**src/rtl/pupil_overlay_marker_if.sv**
```systemverilog
// Stream and centre-update signals of the pupil overlay marker, grouped so
// the marker and its environment share one bundle.
interface pupil_overlay_marker_if;
  logic       in_valid;
  logic       in_ready;
  logic [7:0] in_pixel;
  logic       in_sof;
  logic       center_valid;
  logic [9:0] xcenter;
  logic [9:0] ycenter;
  logic       out_valid;
  logic       out_ready;
  logic [7:0] out_pixel;
  logic       out_sof;
  logic       out_eol;
  logic       out_eof;
  logic       err_sof;

  // marker side
  modport slave (
    input  in_valid, in_pixel, in_sof, center_valid, xcenter, ycenter, out_ready,
    output in_ready, out_valid, out_pixel, out_sof, out_eol, out_eof, err_sof
  );

  // source / sink side
  modport master (
    output in_valid, in_pixel, in_sof, center_valid, xcenter, ycenter, out_ready,
    input  in_ready, out_valid, out_pixel, out_sof, out_eol, out_eof, err_sof
  );
endinterface

```
**src/rtl/pupil_overlay_marker.sv**
```systemverilog
// Draws a crosshair at the detected pupil centre on a raster pixel stream.
// A new centre is held pending and only takes effect on the next accepted
// start-of-frame pixel, so a frame never shows a split marker.
//
// state  | meaning
// IDLE   | waiting for a start-of-frame pixel; non-sof pixels are dropped
// ACTIVE | inside a frame; every accepted pixel is marked and forwarded
module pupil_overlay_marker #(
  parameter int         IMG_W     = 320,
  parameter int         IMG_H     = 240,
  parameter int         CROSS_LEN = 8,
  parameter logic [7:0] MARK_VAL  = 8'hFF
) (
  input logic                   clk,
  input logic                   rst,
  pupil_overlay_marker_if.slave bus
);

  localparam logic [9:0]  X_LAST  = 10'(IMG_W - 1);
  localparam logic [9:0]  Y_LAST  = 10'(IMG_H - 1);
  localparam logic [10:0] ARM_LEN = 11'(CROSS_LEN);

  typedef enum logic {IDLE, ACTIVE} state_t;

  state_t      state;
  state_t      state_nxt;
  logic [9:0]  x;
  logic [9:0]  y;
  logic [9:0]  x_nxt;
  logic [9:0]  y_nxt;
  logic [9:0]  cur_x;
  logic [9:0]  cur_y;

  logic [9:0]  pend_x;
  logic [9:0]  pend_y;
  logic        pend_flag;
  logic [9:0]  act_x;
  logic [9:0]  act_y;
  logic        have_ctr;
  logic [9:0]  eff_x;
  logic [9:0]  eff_y;
  logic        eff_have;

  logic        accept;
  logic        take;
  logic        sof_take;
  logic        ctr_swap;
  logic        at_eol;
  logic        at_eof;
  logic        err_nxt;

  logic [10:0] dx;
  logic [10:0] dy;
  logic [10:0] dx_abs;
  logic [10:0] dy_abs;
  logic        mark;

  // Gated by reset so nothing is accepted while the block is held in reset.
  assign bus.in_ready = rst & (~bus.out_valid | bus.out_ready);
  assign accept       = bus.in_valid & bus.in_ready;
  assign take         = accept & ((state == ACTIVE) | bus.in_sof);
  assign sof_take     = accept & bus.in_sof;
  assign ctr_swap     = sof_take & pend_flag;

  // A sof pixel always restarts the raster, whatever the counters say.
  assign cur_x = bus.in_sof ? 10'd0 : x;
  assign cur_y = bus.in_sof ? 10'd0 : y;

  // The sof pixel that promotes a pending centre is already marked with it.
  assign eff_x    = (bus.in_sof & pend_flag) ? pend_x : act_x;
  assign eff_y    = (bus.in_sof & pend_flag) ? pend_y : act_y;
  assign eff_have = have_ctr | (bus.in_sof & pend_flag);

  assign at_eol  = (cur_x == X_LAST);
  assign at_eof  = at_eol & (cur_y == Y_LAST);
  assign err_nxt = sof_take & (state == ACTIVE) & ((x != 10'd0) | (y != 10'd0));

  // Distance to the centre; operands are below 1024 so bit 10 is the sign.
  always_comb begin
    dx     = {1'b0, cur_x} - {1'b0, eff_x};
    dy     = {1'b0, cur_y} - {1'b0, eff_y};
    dx_abs = dx[10] ? (~dx + 11'd1) : dx;
    dy_abs = dy[10] ? (~dy + 11'd1) : dy;
    mark   = eff_have & (((cur_y == eff_y) & (dx_abs <= ARM_LEN)) |
                         ((cur_x == eff_x) & (dy_abs <= ARM_LEN)));
  end

  // Raster position advance and frame state transitions.
  always_comb begin
    state_nxt = state;
    x_nxt     = x;
    y_nxt     = y;
    if (take) begin
      if (at_eof) begin
        x_nxt     = 10'd0;
        y_nxt     = 10'd0;
        state_nxt = IDLE;
      end else if (at_eol) begin
        x_nxt     = 10'd0;
        y_nxt     = cur_y + 10'd1;
        state_nxt = ACTIVE;
      end else begin
        x_nxt     = cur_x + 10'd1;
        y_nxt     = cur_y;
        state_nxt = ACTIVE;
      end
    end
  end

  // State and raster counters.
  always_ff @(posedge clk) begin
    if (!rst) begin
      state <= IDLE;
      x     <= 10'd0;
      y     <= 10'd0;
    end else begin
      state <= state_nxt;
      x     <= x_nxt;
      y     <= y_nxt;
    end
  end

  // Pending/active centre; a pulse coinciding with the swap waits for the next frame.
  always_ff @(posedge clk) begin
    if (!rst) begin
      pend_x    <= 10'd0;
      pend_y    <= 10'd0;
      pend_flag <= 1'b0;
      act_x     <= 10'd0;
      act_y     <= 10'd0;
      have_ctr  <= 1'b0;
    end else begin
      if (ctr_swap) begin
        act_x    <= pend_x;
        act_y    <= pend_y;
        have_ctr <= 1'b1;
      end
      if (bus.center_valid) begin
        pend_x    <= bus.xcenter;
        pend_y    <= bus.ycenter;
        pend_flag <= 1'b1;
      end else if (ctr_swap) begin
        pend_flag <= 1'b0;
      end
    end
  end

  // Single output register; it holds while the sink stalls.
  always_ff @(posedge clk) begin
    if (!rst) begin
      bus.out_valid <= 1'b0;
      bus.out_pixel <= 8'd0;
      bus.out_sof   <= 1'b0;
      bus.out_eol   <= 1'b0;
      bus.out_eof   <= 1'b0;
      bus.err_sof   <= 1'b0;
    end else begin
      bus.err_sof <= err_nxt;
      if (take) begin
        bus.out_valid <= 1'b1;
        bus.out_pixel <= mark ? MARK_VAL : bus.in_pixel;
        bus.out_sof   <= bus.in_sof;
        bus.out_eol   <= at_eol;
        bus.out_eof   <= at_eof;
      end else if (bus.out_ready) begin
        bus.out_valid <= 1'b0;
      end
    end
  end

endmodule

```
**src/flat_wrapper.sv**
```systemverilog
// flat-port wrapper written by rule: the top's interface ports become plain ports
module pupil_overlay_marker_flat 
#(
  parameter int         IMG_W     = 320,
  parameter int         IMG_H     = 240,
  parameter int         CROSS_LEN = 8,
  parameter logic [7:0] MARK_VAL  = 8'hFF
)
  (clk, rst, bus_in_valid, bus_in_pixel, bus_in_sof, bus_center_valid, bus_xcenter, bus_ycenter, bus_out_ready, bus_in_ready, bus_out_valid, bus_out_pixel, bus_out_sof, bus_out_eol, bus_out_eof, bus_err_sof);
  pupil_overlay_marker_if bus_i ();
  input logic clk;
  input logic rst;
  input wire logic [$bits(bus_i.in_valid)-1:0] bus_in_valid;
  input wire logic [$bits(bus_i.in_pixel)-1:0] bus_in_pixel;
  input wire logic [$bits(bus_i.in_sof)-1:0] bus_in_sof;
  input wire logic [$bits(bus_i.center_valid)-1:0] bus_center_valid;
  input wire logic [$bits(bus_i.xcenter)-1:0] bus_xcenter;
  input wire logic [$bits(bus_i.ycenter)-1:0] bus_ycenter;
  input wire logic [$bits(bus_i.out_ready)-1:0] bus_out_ready;
  output wire logic [$bits(bus_i.in_ready)-1:0] bus_in_ready;
  output wire logic [$bits(bus_i.out_valid)-1:0] bus_out_valid;
  output wire logic [$bits(bus_i.out_pixel)-1:0] bus_out_pixel;
  output wire logic [$bits(bus_i.out_sof)-1:0] bus_out_sof;
  output wire logic [$bits(bus_i.out_eol)-1:0] bus_out_eol;
  output wire logic [$bits(bus_i.out_eof)-1:0] bus_out_eof;
  output wire logic [$bits(bus_i.err_sof)-1:0] bus_err_sof;
  assign bus_i.in_valid = bus_in_valid;
  assign bus_i.in_pixel = bus_in_pixel;
  assign bus_i.in_sof = bus_in_sof;
  assign bus_i.center_valid = bus_center_valid;
  assign bus_i.xcenter = bus_xcenter;
  assign bus_i.ycenter = bus_ycenter;
  assign bus_i.out_ready = bus_out_ready;
  assign bus_in_ready = bus_i.in_ready;
  assign bus_out_valid = bus_i.out_valid;
  assign bus_out_pixel = bus_i.out_pixel;
  assign bus_out_sof = bus_i.out_sof;
  assign bus_out_eol = bus_i.out_eol;
  assign bus_out_eof = bus_i.out_eof;
  assign bus_err_sof = bus_i.err_sof;
  pupil_overlay_marker #(.IMG_W(IMG_W), .IMG_H(IMG_H), .CROSS_LEN(CROSS_LEN), .MARK_VAL(MARK_VAL)) u_core (.clk(clk), .rst(rst), .bus(bus_i));
endmodule
```
**config.mk**
```make
export PLATFORM = ihp-sg13g2
export DESIGN_NAME = pupil_overlay_marker_flat
export DESIGN_NICKNAME = d
export VERILOG_FILES = /design/src/rtl/pupil_overlay_marker_if.sv /design/src/rtl/pupil_overlay_marker.sv /design/src/flat_wrapper.sv
export SDC_FILE = /design/constraint.sdc
export NUM_CORES = 1
export LEC_CHECK = 0
export BUFFER_PORTS_ARGS = -buffer_cell sg13g2_buf_2
export CORE_MARGIN = 30
export CORE_UTILIZATION = 60
export DETAILED_ROUTE_END_ITERATION = 8
export GPL_TIMING_DRIVEN = 0
export PLACE_DENSITY = 0.86
export RECOVER_POWER = 50
export SYNTH_ARGS = -nofsm -noshare
export SYNTH_HDL_FRONTEND = slang
export SYNTH_SLANG_ARGS = --single-unit
```
**constraint.sdc**
```tcl
create_clock -name clk -period 4.2 [get_ports clk]
set_clock_uncertainty 0.15 [all_clocks]
set_input_delay 0.84 -clock clk [delete_from_list [all_inputs] [get_ports clk]]
set_output_delay 0.84 -clock clk [all_outputs]
set_load 0.02 [all_outputs]
```
# Word level (Yosys, flattened, before mapping)
# Cells that the tools add are included.
[totals]
regBits = 76
input_bits = 34
output_inout_bits = 14
wordCells = 67
[classes]
add_sub_neg = 6
magnitude_cmp = 2
eq_ne = 4
muxes = 16
bitwise_logic = 20
n_reduce_logical = 4
[op_table]
columns = ["operator", "count"]
rows = [
  ["$mux 10", 8],
  ["$add 11x1->11 const B", 2],
  ["$le 11x4->1 const B", 2],
  ["$mux 11", 2],
  ["$not 11->11", 2],
  ["$sub 10x10->11", 2],
  ["$add 10x1->10 const B", 2],
  ["$eq 10x10->1", 2],
  ["$reduce_bool 10->1", 2],
  ["$and 1x1->1", 12],
  ["$eq 10x8->1 const B", 1],
  ["$eq 10x9->1 const B", 1],
  ["$mux 8", 1],
  ["$mux 1", 5],
  ["$or 1x1->1", 5],
  ["$reduce_bool 2->1", 2],
  ["$not 1->1", 1],
]

# Logic depth before layout (Yosys ltp)
# Gate-level depths: netlist of run 1.
[depth]
ltp_word = 11
ltp_mapped = 17
depth_no_buf = 11

# Least setup slack after synthesis of run 1
# Ideal clock, no wire load.
[synth_timing]
kind = "in2reg"
start = "input bus_in_sof"
end = "register u_core.bus.out_pixel[6] (netlist name)"
setup_ns = 0.126
t_arrival_ns = 2.455
t_required_ns = 3.924
path_slack_ns = 1.469
cell_stages = 14
path_buffers = 4
path_cell_list = "buf_16 -> buf_16 -> buf_2 -> o21ai_1 -> nor2_2 -> nand4_1 -> a221oi_1 -> o21ai_1 -> xor2_1 -> or3_1 -> a221oi_1 -> buf_4 -> nor4_2 -> nor3_2"
[synth_via]
elab_chain_cells = 11
elab_cells_between_ends = 25
cone_classes = "4 x add/sub; 2 x order compare; 2 x eq/ne; 7 x mux; 10 x bitwise"
[synth_lines]
columns = ["element", "line", "text"]
rows = [
  ["start: declaration", "flat_wrapper.sv:15", "input wire logic [$bits(bus_i.in_sof)-1:0] bus_in_sof;"],
  ["$and 1x1->1", "pupil_overlay_marker.sv:70, pupil_overlay_marker.sv:71, pupil_overlay_marker.sv:72", ""],
  ["$mux 10 (on tied branches)", "pupil_overlay_marker.sv:70, pupil_overlay_marker.sv:71", ""],
  ["$sub 10x10->11 (on tied branches)", "pupil_overlay_marker.sv:80, pupil_overlay_marker.sv:81", ""],
  ["$not 11->11 (on tied branches)", "pupil_overlay_marker.sv:82, pupil_overlay_marker.sv:83", ""],
  ["$add 11x1->11 (on tied branches)", "pupil_overlay_marker.sv:82, pupil_overlay_marker.sv:83", ""],
  ["$mux 11 (on tied branches)", "pupil_overlay_marker.sv:82, pupil_overlay_marker.sv:83", ""],
  ["$le 11x4->1 (on tied branches)", "pupil_overlay_marker.sv:84, pupil_overlay_marker.sv:85", ""],
  ["$and 1x1->1 (on tied branches)", "pupil_overlay_marker.sv:84, pupil_overlay_marker.sv:85", ""],
  ["$or 1x1->1", "pupil_overlay_marker.sv:84", "mark = eff_have & (((cur_y == eff_y) & (dx_abs <= ARM_LEN)) |"],
  ["$and 1x1->1", "pupil_overlay_marker.sv:84", ""],
  ["$mux 8", "pupil_overlay_marker.sv:161", "bus.out_pixel <= mark ? MARK_VAL : bus.in_pixel;"],
]
# Several ways; a longest one is shown, not always the timed one.
# A chain may end at the register's enable or synchronous reset.

# Worst setup path after layout of run 1
[layout_timing]
start = "input bus_in_sof"
end = "register u_core.bus.out_pixel[6] (netlist name)"
[layout_via]
elab_chain_cells = 11
elab_cells_between_ends = 25
cone_classes = "4 x add/sub; 2 x order compare; 2 x eq/ne; 7 x mux; 10 x bitwise"
[layout_lines]
columns = ["element", "line"]
rows = [
  ["$and 1x1->1", "pupil_overlay_marker.sv:70, pupil_overlay_marker.sv:71, pupil_overlay_marker.sv:72"],
  ["$mux 10 (on tied branches)", "pupil_overlay_marker.sv:70, pupil_overlay_marker.sv:71"],
  ["$sub 10x10->11 (on tied branches)", "pupil_overlay_marker.sv:80, pupil_overlay_marker.sv:81"],
  ["$not 11->11 (on tied branches)", "pupil_overlay_marker.sv:82, pupil_overlay_marker.sv:83"],
  ["$add 11x1->11 (on tied branches)", "pupil_overlay_marker.sv:82, pupil_overlay_marker.sv:83"],
  ["$mux 11 (on tied branches)", "pupil_overlay_marker.sv:82, pupil_overlay_marker.sv:83"],
  ["$le 11x4->1 (on tied branches)", "pupil_overlay_marker.sv:84, pupil_overlay_marker.sv:85"],
  ["$and 1x1->1 (on tied branches)", "pupil_overlay_marker.sv:84, pupil_overlay_marker.sv:85"],
  ["$or 1x1->1", "pupil_overlay_marker.sv:84"],
  ["$and 1x1->1", "pupil_overlay_marker.sv:84"],
  ["$mux 8", "pupil_overlay_marker.sv:161"],
]
# Several ways; a longest one is shown, not always the timed one.

==> results_dict.tcl, run 1 <==
set metrics [dict create \
    finalSetupTns_ns 0 \
    core_area_sq_mm 0.0177 \
    holdCritPathClass "reg -> reg" \
    crit_fanout 8 \
    tritoncts "built" \
    synth_compound_area_share_pct 21.0 \
    max_stage_delay_ns 0.33 \
    max_cap_viol_count 0 \
    whs_path_depth 2 \
    layout.filler_cells 928 \
    r2r.worst_path.cells 16 \
    finalMaxSlewViolations 0 \
    place_ws_ns 0.115 \
    yosysSeqAreaShare_pct 34.6 \
    dpl.hpwl_um 20500 \
    rows 35 \
    drt_pre_antenna_iters 6 \
    result_of_the_run "complete, but fails checks" \
    synthDistinctLibCells 37 \
    design.final.nets 1020 \
    finalNonFillerCells 988 \
    slew-limit-headroom_pct 84.0 \
    setup.worst_path.end "u_core.bus.out_pixel[6]$_SDFFE_PN0P_" \
    initial_core_util_pct 60.9 \
    h_tree_levels 4 \
    timing.final.hold_violations 0 \
    worstPathRequired_ns 4.25 \
    cts-root-buf "buf_4" \
    globalplace.congestion 0.534 \
    irDropWorstVdd_uv 1980 \
    clkLatencyLatePin_ns 0.33 \
    ios 48 \
    ctsHoldBuffers 0 \
    cp.arrival_ns 3.95 \
    synth-simple-area-share_pct 31.9 \
    cts_num_sinks 76 \
    synth-warning-count 1 \
    antenna_found_initial 0 \
    dieArea_sq_mm 0.0376 \
    synth_mux_area_share_pct 1.86 \
    crit_cells 17 \
    failed_checks "max-fanout violations" \
    layout_min_cycle_time_ns 3.90 \
    synth_area_sq_mm 0.0108 \
    drt-wirelength-per-cell_um 25.9 \
    finish.instance_area_sq_mm 0.0124 \
    timing.final.setup_violations 0 \
    max-clock-path-buffers 2 \
    timing.setup.critical_path_class "in -> reg" \
    fp.dieW_um 194 \
    drv_fanout 1 \
    cts-buffers-inserted 17 \
    flow.area_growth_from_synthesis_pct 15.1 \
    grt_pass1_vias 6194 \
    setup.worst_path.end_class "flop" \
    wirelength_um 25600 \
    pin_slew_with_the_least_headroom_to_its_limit_ns 0.400 \
    post-route-worst-setup-slack_ns 0.297 \
    worst_path_dominant_cell_family "buffers and inverters" \
    static-leakage-power_nw 380 \
    n_tap_cell 0 \
    highest_clock_rate_mhz 256 \
    cts.repair_timing.setup_buffer_count 0 \
    final_layout_size_suffix_gt1_share_pct 9.01 \
    dp_cells 966 \
    crit_slowest_cell "a221oi_1" \
    vias_per_cell 6.41 \
    grtUsageTotal_pct 9.18 \
    syn_inst 802 \
    antenna_cells 0 \
    ff2ff_setup_slack_ns 0.99 \
    dpl_cell_area_sq_mm 0.0120 \
    period_share_pct 92.9 \
    route.vias.total 6333 \
    critical_path.reg2reg.endpoint "u_core.bus.out_pixel[6]$_SDFFE_PN0P_" \
    remaining_drc_errors 0 \
    numPortBuffers 46 \
    dominant_combinational_cell_family_by_area_after_synthesis "simple AND/OR/NAND/NOR gates" \
    critical_path.startpoint "bus_in_sof" \
    clkSlewWorstSetupHoldPaths_ns 0.03 \
    syn_area_per_cell_sq_um 13.4 \
    critical_path_buf_inv_count 7 \
    hold_slack_ns 0.149 \
    power.density_mw_per_mm2 139 \
    grt_start_max_net_pins 17 \
    grt_remaining_overflow 0 \
    ys_seq_elements 76 \
    ctsResizeCount 0 \
    die_height_um 194 \
    global_route_wire_length_before_repair_um 39800 \
    yosys.area_share.xor_xnor_pct 1.89 \
    detail_route.iter0.violations 424 \
    start_kind "primary input" \
    grt_setup_unrepaired "no" \
    timing.critical_path.cells "buf_1 -> buf_1 -> buf_16 -> buf_1 -> buf_8 -> buf_1 -> o21ai_1 -> a221oi_1 -> nand3_1 -> and4_1 -> a221oi_1 -> o21ai_1 -> or3_1 -> a221oi_1 -> buf_4 -> nor4_2 -> nor3_2" \
    critical_path.most_common_cell "buf_1" \
    timing.rr.start "u_core.pend_flag$_SDFFE_PN0P_" \
    antenna_violating_nets_post_route 0 \
]
final cells by class:
type	instances	area, sq um	area share, %
Multi-Input combinational cell	625	6100	49.3
Timing Repair Buffer	90	708	5.72
Clock inverter	4	21.8	0.176
Inverter	24	131	1.06
Clock buffer	17	392	3.17
Tie cell	76	552	4.46
Sequential cell	76	3720	30.1
Buffer	76	751	6.07
registers in the layout, indices dropped and copies added, names as in the netlist, 8 cells and up:
signal,cells
u_core.act_x,10
u_core.act_y,10
u_core.bus.out_pixel,8
u_core.pend_x,10
u_core.pend_y,10
u_core.x,10
u_core.y,10
Yosys cell counts (all sizes together):
| master | instances | area (sq um) |
|---|---|---|
| xor2 | 7 | 102 |
| a21o | 15 | 191 |
| a21oi | 94 | 853 |
| a22oi | 20 | 217 |
| nand2 | 105 | 766 |
| nand2b | 35 | 323 |
| xnor2 | 7 | 102 |
| and4 | 8 | 116 |
| nor4 | 14 | 240 |
| or4 | 3 | 43.5 |
| o21ai | 75 | 680 |
| or2 | 11 | 99.8 |
| and3 | 9 | 114 |
| nand4 | 13 | 142 |
| dfrbpq | 76 | 3720 |
| nor2b | 20 | 189 |
| nor2 | 66 | 494 |
| buf | 76 | 795 |
| mux2 | 11 | 200 |
| or3 | 2 | 25.4 |
| nor3 | 32 | 348 |
| inv | 24 | 131 |
| and2 | 15 | 136 |
| tiehi | 1 | 7.26 |
| a221oi | 22 | 319 |
| nand3b | 7 | 88.9 |
| nand3 | 34 | 308 |
worst min path at each step:
stage	startpoint	endpoint	slack, ns
2_1_floorplan	u_core.have_ctr$_SDFFE_PN0P_	u_core.have_ctr$_SDFFE_PN0P_	0.12
3_3_place_gp	u_core.have_ctr$_SDFFE_PN0P_	u_core.have_ctr$_SDFFE_PN0P_	0.14
3_5_place_dp	u_core.bus.out_eol$_SDFFE_PN0P_	u_core.bus.out_eol$_SDFFE_PN0P_	0.15
4_1_cts	u_core.bus.out_eol$_SDFFE_PN0P_	u_core.bus.out_eol$_SDFFE_PN0P_	0.16
5_1_grt	u_core.pend_y[6]$_SDFFE_PN0P_	u_core.pend_y[6]$_SDFFE_PN0P_	0.17
6_report	u_core.bus.out_eol$_SDFFE_PN0P_	u_core.bus.out_eol$_SDFFE_PN0P_	0.15
where the power goes:
part | switching (mW) | internal [mW] | total (mW)
clock | 0.199 | 0.289 | 0.489
combinational | 0.135 | 0.0882 | 0.223
sequential | 0.00987 | 1.00 | 1.01
total | 0.344 | 1.38 | 1.72
layout by cell type (no fill, tap or decap), drive strengths merged:
cell      n
nor3     32
a21oi    94
nand4    13
and4      8
and2     15
nand2   105
and3      9
or3       2
nand2b   35
or4       3
xnor2     7
tiehi    76
buf     183
o21ai    75
nor4     14
nor2     66
a221oi   22
dfrbpq   76
nor2b    20
nand3b    7
nand3    34
mux2     11
a22oi    20
xor2      7
a21o     15
inv      28
or2      11
stage by stage:
step | total power, mW | utilization (%)
floorplan | 1.17 | -
detailed placement | 1.24 | 68.1
global route | 1.77 | 70.1
finish | 1.72 | 70.1
CTS | 1.73 | 70.5
global placement | 1.23 | 66.4
logic make-up (layout without fill, tap and decap cells):
logic type | Yosys count | count (layout)
simple gates | 374 | 374
compound gates | 226 | 226
buf+inv | 100 | 211
flops | 76 | 76
xor+xnor | 14 | 14
mux | 11 | 11
other cells | 1 | 76
worst min-delay path, cell delays in order (launching register included):
cell      delay [ns]
dfrbpq_1        0.18
nand2_1         0.03
a21oi_1         0.05
routing by layer:
layer / GRT usage (%) / up-vias / wire (um)
Metal5: 0 / - / 30
Metal4: 0.349 / 7 / 1670
Metal3: 15.1 / 276 / 11800
Metal1: - / 3158 / -
Metal2: 22.1 / 2892 / 12100
No activity file was read; power rests on OpenSTA's default activity.
==> run 2: changes to the inputs <==
--- a/config.mk
+++ b/config.mk
@@ -8,6 +8,7 @@
 export BUFFER_PORTS_ARGS = -buffer_cell sg13g2_buf_2
 export CORE_MARGIN = 30
 export CORE_UTILIZATION = 60
+export CTS_BUF_LIST = sg13g2_buf_2
 export DETAILED_ROUTE_END_ITERATION = 8
 export GPL_TIMING_DRIVEN = 0
 export PLACE_DENSITY = 0.86
==> results_dict.tcl, run 2 (synthesis gave the netlist of run 1 again) <==
set metrics [dict create \
    result_of_the_run "complete, but fails checks" \
    failed_checks "max-fanout violations" \
    pin_slew_with_the_least_headroom_to_its_limit_ns 0.417 \
    cts_num_sinks 76 \
    drt-wirelength-per-cell_um 25.5 \
    remaining_drc_errors 0 \
    static-leakage-power_nw 384 \
    globalplace.congestion 0.534 \
    utilization_pct 68.7 \
    grt_pass1_vias 6185 \
    post-layout-total-power_mw 1.47 \
    grt_start_max_net_pins 17 \
    rows 35 \
    antenna_cells 0 \
    ios 48 \
    cts-buffers-inserted 17 \
    crit_fanout 8 \
    slew-limit-headroom_pct 83.4 \
    design.final.nets 1020 \
    start_kind "primary input" \
    metal3RoutedLength_um 11800 \
    period_share_pct 93.2 \
    clkLatencyLatePin_ns 0.33 \
    metal4_wirelength_um 1830 \
    final_layout_size_suffix_gt1_share_pct 9.01 \
    n_tap_cell 0 \
    timing.setup.critical_path_class "in -> reg" \
    numPortBuffers 46 \
    mostFrequentLayoutCells "118 x buf_1, 104 x nand2_1, 94 x a21oi_1" \
    dpl_cell_area_sq_mm 0.0120 \
    max_cap_viol_count 0 \
    grtUsageTotal_pct 9.05 \
    antenna_found_initial 0 \
    finalNonFillerCells 988 \
    cts-root-buf "buf_2" \
    core_area_sq_mm 0.0177 \
    setup.worst_path.end_class "flop" \
    drv_fanout 1 \
    detail_route.iter0.violations 454 \
    drt-metal2-wl_um 11600 \
    timing.rr.start "u_core.pend_flag$_SDFFE_PN0P_" \
    min-delay-start "u_core.bus.out_eol$_SDFFE_PN0P_" \
    clkSlewWorstSetupHoldPaths_ns 0.07 \
    ctsHoldBuffers 0 \
    initial_core_util_pct 60.9 \
    grt_setup_unrepaired "no" \
    holdCritPathClass "reg -> reg" \
    drt_pre_antenna_iters 6 \
    layout.cells.most_common "buf_1" \
    route.vias.total 6300 \
    wirelength_um 25200 \
    layout_min_cycle_time_ns 3.92 \
    dp_cells 966 \
    global_route_wire_length_before_repair_um 39200 \
    power.density_mw_per_mm2 121 \
    fp.dieW_um 194 \
    antenna_violating_nets_post_route 0 \
    cp.arrival_ns 3.96 \
    dieArea_sq_mm 0.0376 \
    flow.area_growth_from_synthesis_pct 12.9 \
    irDropWorstVdd_uv 1870 \
    worstPathRequired_ns 4.25 \
    critical_path.startpoint "bus_in_sof" \
    die_height_um 194 \
    vias_per_cell 6.38 \
    highest_clock_rate_mhz 255 \
    grt_remaining_overflow 0 \
    finalMaxSlewViolations 0 \
    ctsResizeCount 0 \
    h_tree_levels 4 \
    cts.repair_timing.setup_buffer_count 0 \
    timing.final.hold_violations 0 \
    dpl.hpwl_um 20500 \
    timing.final.setup_violations 0 \
    max-clock-path-buffers 2 \
    finalSetupTns_ns 0 \
    finish.instance_area_sq_mm 0.0121 \
    tritoncts "built" \
]
[run 2: cell count changes in the layout (fill, tap and decap cells not counted)]
cell	before	now
buf_8	21	5
buf_2	37	54
buf_4	5	4
[run 2: layout make-up]
type | instances | area (sq um)
Buffer | 76 | 751
Inverter | 24 | 131
Clock buffer | 17 | 154
Sequential cell | 76 | 3720
Timing Repair Buffer | 90 | 708
Tie cell | 76 | 552
Multi-Input combinational cell | 625 | 6100
Fill cell | 962 | 5520
Clock inverter | 4 | 21.8
[run 2: layer usage]
metal | track usage (%) | share of wire, % | vias to the layer above
Metal2 | 21.4 | 46 | 2860
Metal4 | 0.494 | 7.3 | 2
Metal5 | 0 | 0.036 | -
Metal3 | 15.0 | 47 | 289
Metal1 | - | - | 3149
[run 2: worst max-delay path: stages]
cell and delay, ns:
buf_1 0.10, buf_1 0.24, buf_16 0.14, buf_1 0.22, buf_8 0.14, buf_1 0.18
o21ai_1 0.12, a221oi_1 0.31, nand3_1 0.30, and4_1 0.14, a221oi_1 0.17, o21ai_1 0.12
or3_1 0.16, a221oi_1 0.37, buf_4 0.26, nor4_2 0.06, nor3_2 0.10
[run 2: worst paths after layout]
| kind | to | slack [ns] | depth (start not counted) |
|---|---|---|---|
| setup / recovery | u_core.bus.out_pixel[6]$_SDFFE_PN0P_ | 0.28 | 17 |
| hold / removal | u_core.bus.out_eol$_SDFFE_PN0P_ | 0.16 | 2 |
| setup reg to reg | u_core.bus.out_pixel[6]$_SDFFE_PN0P_ | 0.96 | 16 |
| hold reg to reg | u_core.bus.out_eol$_SDFFE_PN0P_ | 0.16 | 2 |
[run 2: stage by stage]
stage | hold slack [ns] | worst slack [ns]
6_report | 0.155 | 0.284
5_1_grt | 0.180 | 0.131
4_1_cts | 0.163 | 0.457
3_5_place_dp | 0.147 | 0.115
3_3_place_gp | 0.136 | 0.887
2_1_floorplan | 0.124 | 1.47
[run 2: where the power goes]
group | total [mW] | internal [mW] | switching (mW)
clock network | 0.250 | 0.0818 | 0.168
logic | 0.222 | 0.0882 | 0.134
registers | 1.00 | 0.992 | 0.00987
